File: config.mk
export PLATFORM = ihp-sg13g2
export DESIGN_NAME = sdram_arbiter
export DESIGN_NICKNAME = d
export VERILOG_FILES = /design/src/rtl/sdram_arb_pkg.sv /design/src/rtl/rr_arbiter.sv /design/src/rtl/sdram_arbiter.sv
export SDC_FILE = /design/constraint.sdc
export NUM_CORES = 1
export LEC_CHECK = 0
export BUFFER_PORTS_ARGS = -buffer_cell sg13g2_buf_2
export CORE_ASPECT_RATIO = 1.75
export CORE_MARGIN = 20
export CORE_UTILIZATION = 25
export CTS_BUF_LIST = sg13g2_buf_16
export DETAILED_ROUTE_END_ITERATION = 12
export SYNTH_ARGS = -nofsm -noshare
export SYNTH_HDL_FRONTEND = slang
export SYNTH_SLANG_ARGS = --single-unit
export TNS_END_PERCENT = 100
File: constraint.sdc
create_clock -name i_clk -period 1.1 [get_ports i_clk]
set_input_delay 0 -clock i_clk [delete_from_list [all_inputs] [get_ports i_clk]]
set_output_delay 0 -clock i_clk [all_outputs]
set_load 0.02 [all_outputs]
File: src/rtl/sdram_arb_pkg.sv
`default_nettype none
// ----------------------------------------------------------------------------
// sdram_arb_pkg: state encoding and default widths for the SDRAM arbiter.
// Rev 1.0
// ----------------------------------------------------------------------------
package sdram_arb_pkg;

  typedef enum logic [1:0] {
    IDLE    = 2'd0,
    ISSUE   = 2'd1,
    WAIT_RD = 2'd2,
    RESP    = 2'd3
  } arb_state_t;

  localparam int DEF_NUM_CH      = 4;
  localparam int DEF_ADDR_W      = 23;
  localparam int DEF_DATA_W      = 32;
  localparam int DEF_TIMEOUT_CYC = 1023;

  // Index width for an N-entry channel set; never narrower than one bit.
  function automatic int idx_w(input int n);
    return (n < 2) ? 1 : $clog2(n);
  endfunction

endpackage
`default_nettype wire

File: src/rtl/rr_arbiter.sv
`default_nettype none
// ----------------------------------------------------------------------------
// rr_arbiter: combinational rotate-priority pick, first requester after 'last'.
// Rev 1.0
// ----------------------------------------------------------------------------
module rr_arbiter
  import sdram_arb_pkg::*;
#(
  parameter int N  = 4,
  parameter int IW = idx_w(N)
) (
  input  logic [N-1:0]  req,
  input  logic [IW-1:0] last,
  output logic [IW-1:0] gnt_idx,
  output logic          any
);

  logic [2*N-1:0] dbl;
  logic [N-1:0]   rot;

  // rot[j] is the request of channel (last+1+j) mod N; lowest set j wins.
  always_comb begin
    dbl     = {req, req} >> (int'(last) + 1);
    rot     = dbl[N-1:0];
    gnt_idx = '0;
    any     = 1'b0;
    for (int j = N - 1; j >= 0; j--) begin
      if (rot[j]) begin
        gnt_idx = IW'((int'(last) + 1 + j) % N);
        any     = 1'b1;
      end
    end
  end

endmodule
`default_nettype wire

File: src/rtl/sdram_arbiter.sv
`default_nettype none
// ----------------------------------------------------------------------------
// sdram_arbiter: round-robin multi-client front end for the SDRAM Avalon-MM port.
// Optional SDRAM_ARB_TIMEOUT_EN adds a per-transaction timeout. Rev 1.0
// ----------------------------------------------------------------------------
module sdram_arbiter
  import sdram_arb_pkg::*;
#(
  parameter int NUM_CH      = DEF_NUM_CH,
  parameter int ADDR_W      = DEF_ADDR_W,
  parameter int DATA_W      = DEF_DATA_W,
  parameter int BE_W        = DATA_W / 8,
  parameter int TIMEOUT_CYC = DEF_TIMEOUT_CYC
) (
  input  logic                     i_clk,
  input  logic                     i_rst_n,
  input  logic [NUM_CH*ADDR_W-1:0] ch_addr,
  input  logic [NUM_CH-1:0]        ch_read,
  input  logic [NUM_CH-1:0]        ch_write,
  input  logic [NUM_CH*DATA_W-1:0] ch_writedata,
  input  logic [NUM_CH*BE_W-1:0]   ch_byteenable,
  output logic [DATA_W-1:0]        ch_readdata,
  output logic [NUM_CH-1:0]        ch_done,
  output logic [NUM_CH-1:0]        ch_err,
  output logic [ADDR_W-1:0]        sdram_address,
  output logic [BE_W-1:0]          sdram_byteenable_n,
  output logic                     sdram_chipselect,
  output logic [DATA_W-1:0]        sdram_writedata,
  output logic                     sdram_read_n,
  output logic                     sdram_write_n,
  input  logic [DATA_W-1:0]        sdram_readdata,
  input  logic                     sdram_readdatavalid,
  input  logic                     sdram_waitrequest
);

  localparam int IW = idx_w(NUM_CH);

  arb_state_t        state, next_state;
  logic [NUM_CH-1:0] req_vec;
  logic [IW-1:0]     last_grant;
  logic [IW-1:0]     grant;
  logic [IW-1:0]     pick;
  logic              pick_any;
  logic [NUM_CH-1:0] grant_onehot;

  logic              op_write;
  logic [ADDR_W-1:0] addr_q;
  logic [DATA_W-1:0] wdata_q;
  logic [BE_W-1:0]   be_q;

  logic [ADDR_W-1:0] sel_addr;
  logic [DATA_W-1:0] sel_wdata;
  logic [BE_W-1:0]   sel_be;
  logic              sel_write;

  logic              timeout_hit;
  logic              capture_rd;
  logic              in_issue;

  assign req_vec      = ch_read | ch_write;
  assign grant_onehot = NUM_CH'(1) << grant;

  rr_arbiter #(
    .N  (NUM_CH),
    .IW (IW)
  ) u_rr (
    .req     (req_vec),
    .last    (last_grant),
    .gnt_idx (pick),
    .any     (pick_any)
  );

  // Slice out the candidate's request; write wins when both strobes are set.
  always_comb begin
    sel_addr  = ch_addr[int'(pick)*ADDR_W +: ADDR_W];
    sel_wdata = ch_writedata[int'(pick)*DATA_W +: DATA_W];
    sel_be    = ch_byteenable[int'(pick)*BE_W +: BE_W];
    sel_write = ch_write[pick];
  end

  always_ff @(posedge i_clk or negedge i_rst_n) begin
    if (!i_rst_n) begin
      state <= IDLE;
    end else begin
      state <= next_state;
    end
  end

  always_comb begin
    next_state = state;
    case (state)
      IDLE: begin
        if (pick_any) begin
          next_state = ISSUE;
        end
      end
      ISSUE: begin
        if (timeout_hit) begin
          next_state = RESP;
        end else if (!sdram_waitrequest) begin
          next_state = op_write ? RESP : WAIT_RD;
        end
      end
      WAIT_RD: begin
        if (timeout_hit || sdram_readdatavalid) begin
          next_state = RESP;
        end
      end
      RESP: begin
        next_state = IDLE;
      end
      default: begin
        next_state = IDLE;
      end
    endcase
  end

  assign capture_rd = (state == WAIT_RD) && sdram_readdatavalid && !timeout_hit;

  always_ff @(posedge i_clk or negedge i_rst_n) begin
    if (!i_rst_n) begin
      last_grant  <= IW'(NUM_CH - 1);
      grant       <= '0;
      op_write    <= 1'b0;
      addr_q      <= '0;
      wdata_q     <= '0;
      be_q        <= '0;
      ch_readdata <= '0;
      ch_done     <= '0;
    end else begin
      if ((state == IDLE) && pick_any) begin
        grant      <= pick;
        last_grant <= pick;
        op_write   <= sel_write;
        addr_q     <= sel_addr;
        wdata_q    <= sel_wdata;
        be_q       <= sel_be;
      end
      if (capture_rd) begin
        ch_readdata <= sdram_readdata;
      end
      // RESP is only entered from ISSUE/WAIT_RD, so grant is stable here.
      ch_done <= (next_state == RESP) ? grant_onehot : '0;
    end
  end

`ifdef SDRAM_ARB_TIMEOUT_EN
  localparam int TW = $clog2(TIMEOUT_CYC + 1);

  logic [TW-1:0] to_cnt;

  assign timeout_hit = ((state == ISSUE) || (state == WAIT_RD)) &&
                       (to_cnt == TW'(TIMEOUT_CYC));

  // Held at zero in IDLE so it reads 0 in the first ISSUE cycle.
  always_ff @(posedge i_clk or negedge i_rst_n) begin
    if (!i_rst_n) begin
      to_cnt <= '0;
      ch_err <= '0;
    end else begin
      if (state == IDLE) begin
        to_cnt <= '0;
      end else if (((state == ISSUE) || (state == WAIT_RD)) && !timeout_hit) begin
        to_cnt <= to_cnt + 1'b1;
      end
      ch_err <= ((next_state == RESP) && timeout_hit) ? grant_onehot : '0;
    end
  end
`else
  logic [31:0] unused_timeout_cyc;

  assign unused_timeout_cyc = TIMEOUT_CYC;
  assign timeout_hit        = 1'b0;
  assign ch_err             = '0;
`endif

  assign in_issue           = (state == ISSUE);
  assign sdram_chipselect   = in_issue;
  assign sdram_read_n       = !(in_issue && !op_write);
  assign sdram_write_n      = !(in_issue && op_write);
  assign sdram_byteenable_n = in_issue ? ~be_q : '1;
  assign sdram_address      = addr_q;
  assign sdram_writedata    = wdata_q;

endmodule
`default_nettype wire

==> results of run 1 <==
sequential cells by signal (all words and copies together), names as in the netlist:
signal / cells
be_q: 4
ch_done: 4
ch_readdata: 32
grant: 2
last_grant: 2
op_write: 1
sdram_address: 23
sdram_writedata: 32
state: 2
power by group through the flow:
stage	registers, mW	clock network (mW)	logic [mW]
finish	8.13	3.43	10.9
global route	8.26	3.70	11.7
CTS	8.14	3.55	10.7
detailed placement	8.16	0	9.91
global placement	8.11	0	9.80
floorplan	8.92	0	5.93
per-stage QoR:
stage / util / total power, mW
CTS: 0.3880 / 22.39
floorplan: - / 14.85
finish: 0.3925 / 22.50
global placement: 0.3468 / 17.91
detailed placement: 0.3471 / 18.07
global route: 0.3925 / 23.68
layer usage:
layer	vias up	global-route usage	routed length, um
Metal5	-	0	0
Metal2	2679	0.1859	18820
Metal1	3023	-	-
Metal4	0	0.002641	913
Metal3	90	0.1143	15630
worst min-delay path, stage by stage:
cell             delay [ns]
sg13g2_buf_2           0.05
sg13g2_a221oi_1        0.06
sg13g2_a22oi_1         0.07
placed cells by master, fill, tap and decap left out, drive strengths merged:
| master | netlist | final |
|---|---|---|
| o21ai | 9 | 9 |
| and3 | 3 | 3 |
| dfrbpq | 102 | 102 |
| a21o | 1 | 1 |
| nor4 | 1 | 1 |
| nand3 | 4 | 4 |
| and4 | 1 | 1 |
| buf | 45 | 525 |
| inv | 6 | 16 |
| tielo | 1 | 4 |
| and2 | 1 | 1 |
| a22oi | 60 | 60 |
| nand3b | 1 | 1 |
| nor2 | 3 | 3 |
| nand2b | 4 | 4 |
| or2 | 3 | 3 |
| a21oi | 4 | 4 |
| nor3 | 2 | 2 |
| mux2 | 152 | 152 |
| nor2b | 2 | 2 |
| a221oi | 2 | 2 |
| dlygate4sd3 | 0 | 35 |
| nand2 | 128 | 128 |
area by class of cell:
class                      instances  area share
clock inverter                    10    0.003226
tie                                4    0.001721
sequential                       102      0.2964
clock buffer                      17     0.04571
multi-input combinational        381      0.2944
timing repair buffer             543      0.3560
inverter                           6    0.002581
cells by family after synthesis:
kind of cell | after synthesis | share of synthesized area
other cells | 1 | 0.0006634
mux | 152 | 0.2521
simple gates | 153 | 0.1234
buf+inv | 51 | 0.09304
compound gates | 76 | 0.07409
flops | 102 | 0.4567
worst paths after layout:
check	to	slack, ns	cells after the start
min in group asynchronous	sdram_writedata[5]$_DFFE_PN0P_	0.07	1
max	sdram_writedata[3]$_DFFE_PN0P_	-0.21	10
max reg2reg	sdram_writedata[3]$_DFFE_PN0P_	-0.21	10
min	sdram_address[9]$_DFFE_PN0P_	0.03	3
min reg2reg	ch_done[0]$_DFF_PN0_	0.30	1
max in group asynchronous	sdram_address[19]$_DFFE_PN0P_	0.54	4
timing repair:
item,CTS,global route
resized for setup,35,23
setup buffers,10,7
pin swaps,8,8
setup endpoints to repair,62,68
hold buffers,35,0
endpoints found under the hold margin,35,0
==> qor_table.md, run 1 <==
| Item | This run | Unit |
| --- | --- | --- |
| Clk_skew | 0.006145 | ns |
| Average wire per standard cell | 33.27 | um |
| Max-Slew Margin vs Limit | 0.9081 | - |
| Number of tap cells added at floorplan | 0 | - |
| Max VDD drop | 13.86 | mV |
| Most repeated cell in the gate-level netlist after synthesis | sg13g2_mux2_1 | - |
| Final Critical Period | 1.311 | ns |
| Result of the run | finished with violations | - |
| Path type of the worst setup path | flip-flop to flip-flop | - |
| Critical path's largest stage delay | 0.19 | ns |
| Cells along the critical path | o21ai_1 > mux2_1 > and4_2 > buf_2 > buf_8 > buf_16 > buf_16 > mux2_1 > a22oi_1 > nand2_1 | - |
| Violated checks | fanout limit, setup timing | - |
| Count of placed standard cells in the final layout, fillers left out | 1063 | - |
| Placed cell count | 987 | - |
| Storage element area | 5000 | um^2 |
| Number of nets at the end of the flow | 1335 | - |
| Proportion of power drawn by the clock network | 0.153 | - |
| Internal portion of total power | 15.93 | mW |
| Die area | 62770 | um^2 |
| Number of filler instances in the final layout | 2647 | - |
| Synthesized flop and latch total | 102 | - |
| Vias per std cell | 5.449 | - |
| Clock transition at the registers of the reported paths | 0.03 | ns |
| Routability congestion estimate from global placement | 0.6285 | - |
| Largest net degree at the start of global routing | 17 | - |
| Number of sinks handled by clock tree synthesis | 102 | - |
| Crit Reg-Reg Startpoint | last_grant[0]$_DFFE_PN1P_ | - |
| Pin slew with the least headroom to its limit | 0.2304 | ns |
| Clock root buffer | sg13g2_buf_16 | - |
| Initial DRC count | 257 | - |
| Net switching fraction of the power | 0.2919 | - |
| Critical path startpoint | last_grant[0]$_DFFE_PN1P_ | - |
| Count of unique library cells instantiated by Yosys | 29 | - |
| Total setup violations reported at the end of the flow | 60 | - |
| Combinational fraction of design power | 0.486 | - |
| Post-synthesis cell area | 10940 | um^2 |
| Seq pwr share | 0.361 | - |
| Placeable Area | 42980 | um^2 |
| Kind of end point of the critical path | flip-flop | - |
| Number of core rows | 72 | - |
| Final HPWL from detailed placement | 29090 | um |
| Wire length of the first global-routing pass | 49820 | um |
| Sequential area share after synthesis | 0.4567 | - |
| Final cell area excluding filler cells | 16870 | um^2 |
| Y dimension of the die | 316.8 | um |
| Final cycle utilization of the critical path | 1.192 | - |
| Family with the most delay on the worst path | buffers and inverters | - |
| Total count of max-transition violations in the final report | 0 | - |
| Initial core utilization | 0.2546 | - |
| Count of maximum capacitance violations | 0 | - |
| Syn-to-layout area delta | 54.17 | % |
| Die extent in x | 198.2 | um |
| Buf+Inv Stages, Crit Path | 4 | - |
| Detailed-route via count | 5792 | - |
| Area used by multi-input combinational logic | 4966 | um^2 |
| Cell accounting for the most synthesized area | sg13g2_dfrbpq_1 | - |
| Total wire length | 35370 | um |
| Critical path data arrival time | 1.42 | ns |
| Num ports | 382 | - |
| Setup TNS | -8.582 | ns |
| Slowest library cell on the worst path | sg13g2_dfrbpq_2 | - |
| Hold path startpoint | ch_addr[55] | - |
| Setup slack of the critical path after layout | -0.2108 | ns |
| Number of CTS-inserted buffers | 17 | - |
| Pre-CTS setup slack | -0.3070 | ns |
| Cells taking the most area after synthesis | sg13g2_dfrbpq_1, sg13g2_mux2_1, sg13g2_a22oi_1 | - |
| CTS H-tree lvls | 4 | - |
| Final routed DRC violation total | 0 | - |
| Worst min path class | input pin to flip-flop | - |
| Post-DP Area | 14920 | um^2 |
| Maximum number of buffers from clock root to sink | 2 | - |
| RSZ-0062 raised after global routing | yes | - |
| Required time of the worst setup path | 1.21 | ns |
| Highest net fanout along the worst path | 8 | - |
| Achievable Freq | 762.9 | MHz |
| Synth top cells by count | sg13g2_mux2_1, sg13g2_dfrbpq_1, sg13g2_nand2_1 | - |
| Antenna violations before repair | 0 | - |
| Vias in the first global route | 6267 | - |
| Synth Instances | 535 | - |
| Gr ovfl total | 0 | - |
| Total of warnings raised by yosys | 1 | - |
| Final hold viol count | 0 | - |
| Clock network latency to the later pin of the worst-skew pair | 0.22 | ns |
| Count of TritonRoute iterations in the first routing pass | 4 | - |
| Antenna cell count | 0 | - |
| Critical path launch point type | flip-flop | - |
| Leakage | 1789 | nW |
| Global-route usage over all layers | 0.07361 | - |
| Share of post-route cells with drive strength above 1 | 0.5052 | - |
| Switching power total | 6.566 | mW |
| Number of max-fanout violations in the final report | 1 | - |
| Worst slack on hold paths | 0.03095 | ns |
| Ratio of total power to cell area | 1333 | nW/um^2 |
| Area fraction of the dominant cell type after synthesis | 0.4567 | - |
| Clock tree from TritonCTS | built | - |
| Mean instance size in the synthesized netlist | 20.45 | um^2 |
| Number of port buffers | 377 | - |
| Synth Flop Type | sg13g2_dfrbpq_1 | - |
| Post-detailed-route count of antenna-violating nets | 0 | - |
Power figures use the tool's default switching activity.
==> run 2, diff against run 1 <==
- CORE_ASPECT_RATIO: 1.75 -> 1.2
==> qor_table.md, run 2 (synthesis gave the netlist of run 1 again) <==
| Item | This run | Unit | Change |
| --- | --- | --- | --- |
| Commonest cells after routing, fill and taps aside | sg13g2_buf_2, sg13g2_mux2_1, sg13g2_dlygate4sd3_1 | - | was sg13g2_buf_2, sg13g2_mux2_1, sg13g2_dfrbpq_1 |
| Average wire per standard cell | 35.36 | um | was 33.27 um |
| Placeable Area | 42500 | um^2 | was 42980 um^2 |
| Achievable Freq | 710.8 | MHz | was 762.9 MHz |
| Clock root buffer | sg13g2_buf_16 | - | unchanged |
| Slowest library cell on the worst path | sg13g2_and4_2 | - | was sg13g2_dfrbpq_2 |
| Number of tap cells added at floorplan | 0 | - | unchanged |
| Count of TritonRoute iterations in the first routing pass | 4 | - | unchanged |
| Die area | 62180 | um^2 | was 62770 um^2 |
| Num ports | 382 | - | unchanged |
| Pre-CTS setup slack | -0.5713 | ns | was -0.3070 ns |
| Ratio of total power to cell area | 1235 | nW/um^2 | was 1333 nW/um^2 |
| Placed cell count | 984 | - | was 987 |
| Max-Slew Margin vs Limit | 0.9083 | - | was 0.9081 |
| Number of nets at the end of the flow | 1429 | - | was 1335 |
| Critical path launch point type | flip-flop | - | unchanged |
| Gr ovfl total | 0 | - | unchanged |
| Number of max-fanout violations in the final report | 1 | - | unchanged |
| Global-route usage over all layers | 0.07234 | - | was 0.07361 |
| Required time of the worst setup path | 1.21 | ns | about the same |
| Die extent in x | 231.0 | um | was 198.2 um |
| Vias in the first global route | 6327 | - | was 6267 |
| Number of sinks handled by clock tree synthesis | 102 | - | unchanged |
| Initial DRC count | 334 | - | was 257 |
| Final cycle utilization of the critical path | 1.279 | - | was 1.192 |
| Y dimension of the die | 269.2 | um | was 316.8 um |
| Total wire length | 40920 | um | was 35370 um |
| Result of the run | finished with violations | - | unchanged |
| Number of filler instances in the final layout | 2475 | - | was 2647 |
| Commonest non-fill, non-tap cell in the layout | sg13g2_buf_2 | - | unchanged |
| Antenna cell count | 0 | - | unchanged |
| Final routed DRC violation total | 0 | - | unchanged |
| Buf+Inv Stages, Crit Path | 5 | - | was 4 |
| Routability congestion estimate from global placement | 0.6345 | - | was 0.6285 |
| Storage element area | 5000 | um^2 | unchanged |
| Kind of end point of the critical path | flip-flop | - | unchanged |
| Share of post-route cells with drive strength above 1 | 0.4572 | - | was 0.5052 |
| Clk_skew | 0.02248 | ns | was 0.006145 ns |
| Critical path data arrival time | 1.52 | ns | was 1.42 ns |
| Count of maximum capacitance violations | 0 | - | unchanged |
| Area used by multi-input combinational logic | 4948 | um^2 | was 4966 um^2 |
| Largest net degree at the start of global routing | 17 | - | unchanged |
| Final HPWL from detailed placement | 28050 | um | was 29090 um |
| Critical path's largest stage delay | 0.23 | ns | was 0.19 ns |
| Clock network latency to the later pin of the worst-skew pair | 0.23 | ns | was 0.22 ns |
| RSZ-0062 raised after global routing | yes | - | unchanged |
| Number of core rows | 59 | - | was 72 |
| Wire length of the first global-routing pass | 49670 | um | was 49820 um |
| Cells along the critical path | o21ai_1 > mux2_1 > and4_2 > buf_1 > buf_8 > buf_16 > buf_16 > buf_1 > mux2_1 > nand2_2 > nand2_2 | - | was o21ai_1 > mux2_1 > and4_2 > buf_2 > buf_8 > buf_16 > buf_16 > mux2_1 > a22oi_1 > nand2_1 |
| Vias per std cell | 5.658 | - | was 5.449 |
| Clock transition at the registers of the reported paths | 0.03 | ns | about the same |
| Setup TNS | -12.93 | ns | was -8.582 ns |
| Count of placed standard cells in the final layout, fillers left out | 1157 | - | was 1063 |
| Post-detailed-route count of antenna-violating nets | 0 | - | unchanged |
| Detailed-route via count | 6546 | - | was 5792 |
| Worst min path class | input pin to flip-flop | - | unchanged |
| Number of port buffers | 377 | - | unchanged |
| Syn-to-layout area delta | 67.68 | % | was 54.17% |
| Highest net fanout along the worst path | 8 | - | unchanged |
| Maximum number of buffers from clock root to sink | 2 | - | unchanged |
| Total count of max-transition violations in the final report | 0 | - | unchanged |
| Final hold viol count | 0 | - | unchanged |
| Path type of the worst setup path | flip-flop to flip-flop | - | unchanged |
| CTS H-tree lvls | 4 | - | unchanged |
| Family with the most delay on the worst path | buffers and inverters | - | unchanged |
| Finished Core Util | 0.4318 | - | was 0.3925 |
| Leakage | 1704 | nW | was 1789 nW |
| Initial core utilization | 0.2575 | - | was 0.2546 |
| Flop-to-flop setup slack | -0.31 | ns | was -0.21 ns |
| Max VDD drop | 20.72 | mV | was 13.86 mV |
| Pin slew with the least headroom to its limit | 0.2298 | ns | was 0.2304 ns |
| Violated checks | fanout limit, setup timing | - | unchanged |
| Number of CTS-inserted buffers | 17 | - | unchanged |
| Antenna violations before repair | 0 | - | unchanged |
| Total setup violations reported at the end of the flow | 62 | - | was 60 |
| Setup slack of the critical path after layout | -0.3068 | ns | was -0.2108 ns |
| Final Critical Period | 1.407 | ns | was 1.311 ns |
| Clock tree from TritonCTS | built | - | unchanged |
| Worst slack on hold paths | 0.02453 | ns | was 0.03095 ns |
==> run 2: cell types whose count changed in the layout (fill, tap and decap cells not counted), sizes merged <==
| cell | change |
|---|---|
| dlygate4sd3 | +100 |
| buf | -6 |
==> run 2: final timing paths <==
check | from | to | cells past startpoint
max | last_grant[0]$_DFFE_PN1P_ | be_q[1]$_DFFE_PN0P_ | 11
min | ch_addr[55] | sdram_address[9]$_DFFE_PN0P_ | 3
max reg2reg | last_grant[0]$_DFFE_PN1P_ | be_q[1]$_DFFE_PN0P_ | 11
min reg2reg | grant[0]$_DFFE_PN0P_ | ch_done[0]$_DFF_PN0_ | 1
max in group asynchronous | i_rst_n | sdram_writedata[19]$_DFFE_PN0P_ | 4
min in group asynchronous | i_rst_n | ch_readdata[0]$_DFFE_PN0P_ | 2
==> run 2: where the power goes <==
part	internal (mW)	total, mW	switching (mW)
sequential	7.55	8.16	0.613
clock	2.26	3.42	1.16
combinational	6.12	11.1	4.95
==> run 2: through the flow <==
step	instance area, um^2	power [mW]
final	18350	22.65
after floorplan	10970	14.85
after global placement	14770	17.66
after detailed placement	14780	17.77
after CTS	16480	21.96
after global routing	18350	23.79
==> run 2: tightest hold or removal path: cells and delay by family <==
kind | cells | cell delay (ns)
compound gates | 2 | 0.12
buf+inv | 1 | 0.05
==> run 2: routing by layer <==
metal   vias to the layer above  share of wire  wire length, um  track usage
Metal1                     3216              -                -            -
Metal3                      218           0.42            17110       0.1217
Metal2                     3112           0.53            21770       0.1714
Metal4                        0          0.050             2037     0.001474
Metal5                        -              0                0            0
==> run 2: what timing repair did <==
| item | 4_1_cts | 5_1_grt |
|---|---|---|
| endpoints found under the hold margin | 34 | 28 |
| setup buffers | 9 | 5 |
| hold buffers | 35 | 100 |
| pin swaps | 6 | 7 |
| resized for setup | 24 | 21 |
| endpoints found under the setup margin | 61 | 69 |
==> run 2: final cells by class <==
type,count,share of cell area
repair buffers,637,0.4085
tie cells,4,0.001582
flip-flops and latches,102,0.2725
inverters,6,0.002769
clock buffers,17,0.04203
clock inverters,10,0.002966
multi-input cells,381,0.2697
==> run 3, diff against run 2 <==
- CORE_UTILIZATION: 25 -> 42
- PLACE_DENSITY: not set -> 0.78
==> qor_table.md, run 3 (synthesis gave the netlist of run 1 again) <==
| Item | This run | Unit | Change |
| --- | --- | --- | --- |
| Total wire length | 35410 | um | was 40920 um |
| Average wire per standard cell | 33.40 | um | was 35.36 um |
| Wire length of the first global-routing pass | 50720 | um | was 49670 um |
| Final routed DRC violation total | 0 | - | unchanged |
| Maximum number of buffers from clock root to sink | 2 | - | unchanged |
| Highest net fanout along the worst path | 7 | - | was 8 |
| Storage element area | 5000 | um^2 | unchanged |
| Final Critical Period | 1.318 | ns | was 1.407 ns |
| Final hold viol count | 0 | - | unchanged |
| Total count of max-transition violations in the final report | 0 | - | unchanged |
| Clock tree from TritonCTS | built | - | unchanged |
| Seq pwr share | 0.362 | - | was 0.360 |
| Proportion of power drawn by the clock network | 0.150 | - | was 0.151 |
| Initial core utilization | 0.4285 | - | was 0.2575 |
| Worst min path class | input pin to async pin | - | was input pin to flip-flop |
| Achievable Freq | 758.4 | MHz | was 710.8 MHz |
| Wl on Metal2 | 18820 | um | was 21770 um |
| Combinational fraction of design power | 0.489 | - | about the same |
| Max-Slew Margin vs Limit | 0.9034 | - | was 0.9083 |
| Slowest library cell on the worst path | sg13g2_and4_2 | - | unchanged |
| RSZ-0062 raised after global routing | yes | - | unchanged |
| Number of filler instances in the final layout | 1162 | - | was 2475 |
| Placeable Area | 25540 | um^2 | was 42500 um^2 |
| Worst slack on hold paths | 0.05980 | ns | was 0.02453 ns |
| Total setup violations reported at the end of the flow | 60 | - | was 62 |
| Net switching fraction of the power | 0.2964 | - | was 0.2967 |
| Max VDD drop | 42.10 | mV | was 20.72 mV |
| Post-DP Area | 14800 | um^2 | was 14780 um^2 |
| DR WL Metal4 | 1171 | um | was 2037 um |
| Clock network latency to the later pin of the worst-skew pair | 0.22 | ns | was 0.23 ns |
| Number of tap cells added at floorplan | 0 | - | unchanged |
| Share of post-route cells with drive strength above 1 | 0.5019 | - | was 0.4572 |
| Clock transition at the registers of the reported paths | 0.03 | ns | about the same |
| Count of maximum capacitance violations | 0 | - | unchanged |
| Pin slew with the least headroom to its limit | 0.2423 | ns | was 0.2298 ns |
| Cells along the critical path | o21ai_1 > mux2_1 > and4_2 > buf_2 > buf_16 > buf_2 > mux2_1 > a22oi_1 > nand2_2 | - | was o21ai_1 > mux2_1 > and4_2 > buf_1 > buf_8 > buf_16 > buf_16 > buf_1 > mux2_1 > nand2_2 > nand2_2 |
| Gr ovfl total | 0 | - | unchanged |
| Clock root buffer | sg13g2_buf_16 | - | unchanged |
| Final cell area excluding filler cells | 16870 | um^2 | was 18350 um^2 |
| Num ports | 382 | - | unchanged |
| Number of CTS-inserted buffers | 17 | - | unchanged |
| Detailed-route via count | 6090 | - | was 6546 |
| Path type of the worst setup path | flip-flop to flip-flop | - | unchanged |
| Total power consumption of the routed design | 22.70 | mW | was 22.65 mW |
| Final cycle utilization of the critical path | 1.199 | - | was 1.279 |
| Number of sinks handled by clock tree synthesis | 102 | - | unchanged |
| Switching power total | 6.727 | mW | was 6.721 mW |
| Clk_skew | 0.01014 | ns | was 0.02248 ns |
| Number of max-fanout violations in the final report | 1 | - | unchanged |
| Result of the run | finished with violations | - | unchanged |
| Syn-to-layout area delta | 54.14 | % | was 67.68% |
| Leakage | 726.3 | nW | was 1704 nW |
| Initial DRC count | 310 | - | was 334 |
| Setup slack of the critical path after layout | -0.2185 | ns | was -0.3068 ns |
| Count of TritonRoute iterations in the first routing pass | 5 | - | was 4 |
| Kind of end point of the critical path | flip-flop | - | unchanged |
| Y dimension of the die | 216.8 | um | was 269.2 um |
| Die area | 40620 | um^2 | was 62180 um^2 |
| Antenna violations before repair | 0 | - | unchanged |
| Critical path's largest stage delay | 0.20 | ns | was 0.23 ns |
| Number of nets at the end of the flow | 1332 | - | was 1429 |
| Vias per std cell | 5.745 | - | was 5.658 |
| Commonest non-fill, non-tap cell in the layout | sg13g2_buf_2 | - | unchanged |
| Internal portion of total power | 15.97 | mW | was 15.93 mW |
| Global-route usage over all layers | 0.1123 | - | was 0.07234 |
| Post-detailed-route count of antenna-violating nets | 0 | - | unchanged |
| Antenna cell count | 0 | - | unchanged |
| Die extent in x | 187.4 | um | was 231.0 um |
| Violated checks | fanout limit, setup timing | - | unchanged |
| Final HPWL from detailed placement | 26920 | um | was 28050 um |
| Area used by multi-input combinational logic | 4950 | um^2 | was 4948 um^2 |
| Routability congestion estimate from global placement | 0.6528 | - | was 0.6345 |
| Largest net degree at the start of global routing | 17 | - | unchanged |
| Critical path launch point type | flip-flop | - | unchanged |
| Critical path data arrival time | 1.41 | ns | was 1.52 ns |
| Ratio of total power to cell area | 1346 | nW/um^2 | was 1235 nW/um^2 |
| Number of port buffers | 377 | - | unchanged |
| CTS H-tree lvls | 4 | - | unchanged |
| Total length of routed Metal3 wires | 15380 | um | was 17110 um |
| Number of core rows | 46 | - | was 59 |
| Vias in the first global route | 6307 | - | was 6327 |
| Commonest cells after routing, fill and taps aside | sg13g2_buf_2, sg13g2_mux2_1, sg13g2_dfrbpq_1 | - | was sg13g2_buf_2, sg13g2_mux2_1, sg13g2_dlygate4sd3_1 |
| Required time of the worst setup path | 1.19 | ns | was 1.21 ns |
run 3: cell types whose count changed in the layout (fill, tap and decap cells not counted), sizes merged:
| cell | before | now |
|---|---|---|
| dlygate4sd3 | 135 | 36 |
| buf | 519 | 521 |
run 3: power groups by stage:
stage	clock, mW	combinational, mW	sequential [mW]
6_report	3.40	11.1	8.21
5_1_grt	3.56	11.8	8.32
4_1_cts	3.43	10.1	8.14
3_5_place_dp	0	9.65	8.15
3_3_place_gp	0	9.50	8.09
2_1_floorplan	0	5.93	8.92
run 3: worst max-delay path, delay by kind of cell (launching register included):
| kind | cells | cell delay [ns] |
|---|---|---|
| compound gates | 2 | 0.16 |
| buf+inv | 3 | 0.30 |
| flops | 1 | 0.18 |
| mux | 2 | 0.31 |
| simple gates | 2 | 0.25 |
run 3: cell type report:
type,count,area share
clock buffer,17,0.04572
clock inverter,10,0.003227
inverter,6,0.002582
multi-input combinational,381,0.2935
sequential,102,0.2965
tie,4,0.001721
timing repair buffer,540,0.3568
run 3: final timing paths:
path                                                   endpoint  slack, ns  depth (start not counted)                      start
worst min-delay path              sdram_address[12]$_DFFE_PN0P_       0.06                          1                    i_rst_n
worst min register to register             ch_done[0]$_DFF_PN0_       0.29                          1       grant[0]$_DFFE_PN0P_
worst max-delay path                        be_q[3]$_DFFE_PN0P_      -0.22                          9  last_grant[0]$_DFFE_PN1P_
max in group asynchronous            ch_readdata[0]$_DFFE_PN0P_       0.61                          3                    i_rst_n
worst max register to register              be_q[3]$_DFFE_PN0P_      -0.22                          9  last_grant[0]$_DFFE_PN1P_
min in group i_clk              sdram_writedata[23]$_DFFE_PN0P_       0.06                          4           ch_writedata[23]
run 3: per-stage QoR:
step / setup TNS, ns / std cells / setup slack (ns) / utilization
finish: -10.15 / 1060 / -0.2185 / 0.6604
global route: -13.86 / 1060 / -0.2879 / 0.6604
CTS: -10.74 / 1050 / -0.2295 / 0.6426
detailed placement: -13.33 / 981 / -0.2961 / 0.5794
global placement: -10.25 / 981 / -0.2439 / 0.5794
floorplan: -2.280 / 538 / -0.04893 / -
run 3: layer usage:
metal | up-vias | GRT usage | part of all wire
Metal1 | 3019 | - | -
Metal2 | 2885 | 0.2849 | 0.53
Metal3 | 178 | 0.1744 | 0.43
Metal4 | 8 | 0.002952 | 0.033
Metal5 | - | 0 | 0.00090
run 3: repair_timing:
item	CTS	global route
setup buffers	7	13
gates resized for setup	27	30
endpoints found under the setup margin	60	72
hold buffers	36	0
endpoints found under the hold margin	34	0
pin swaps	4	18
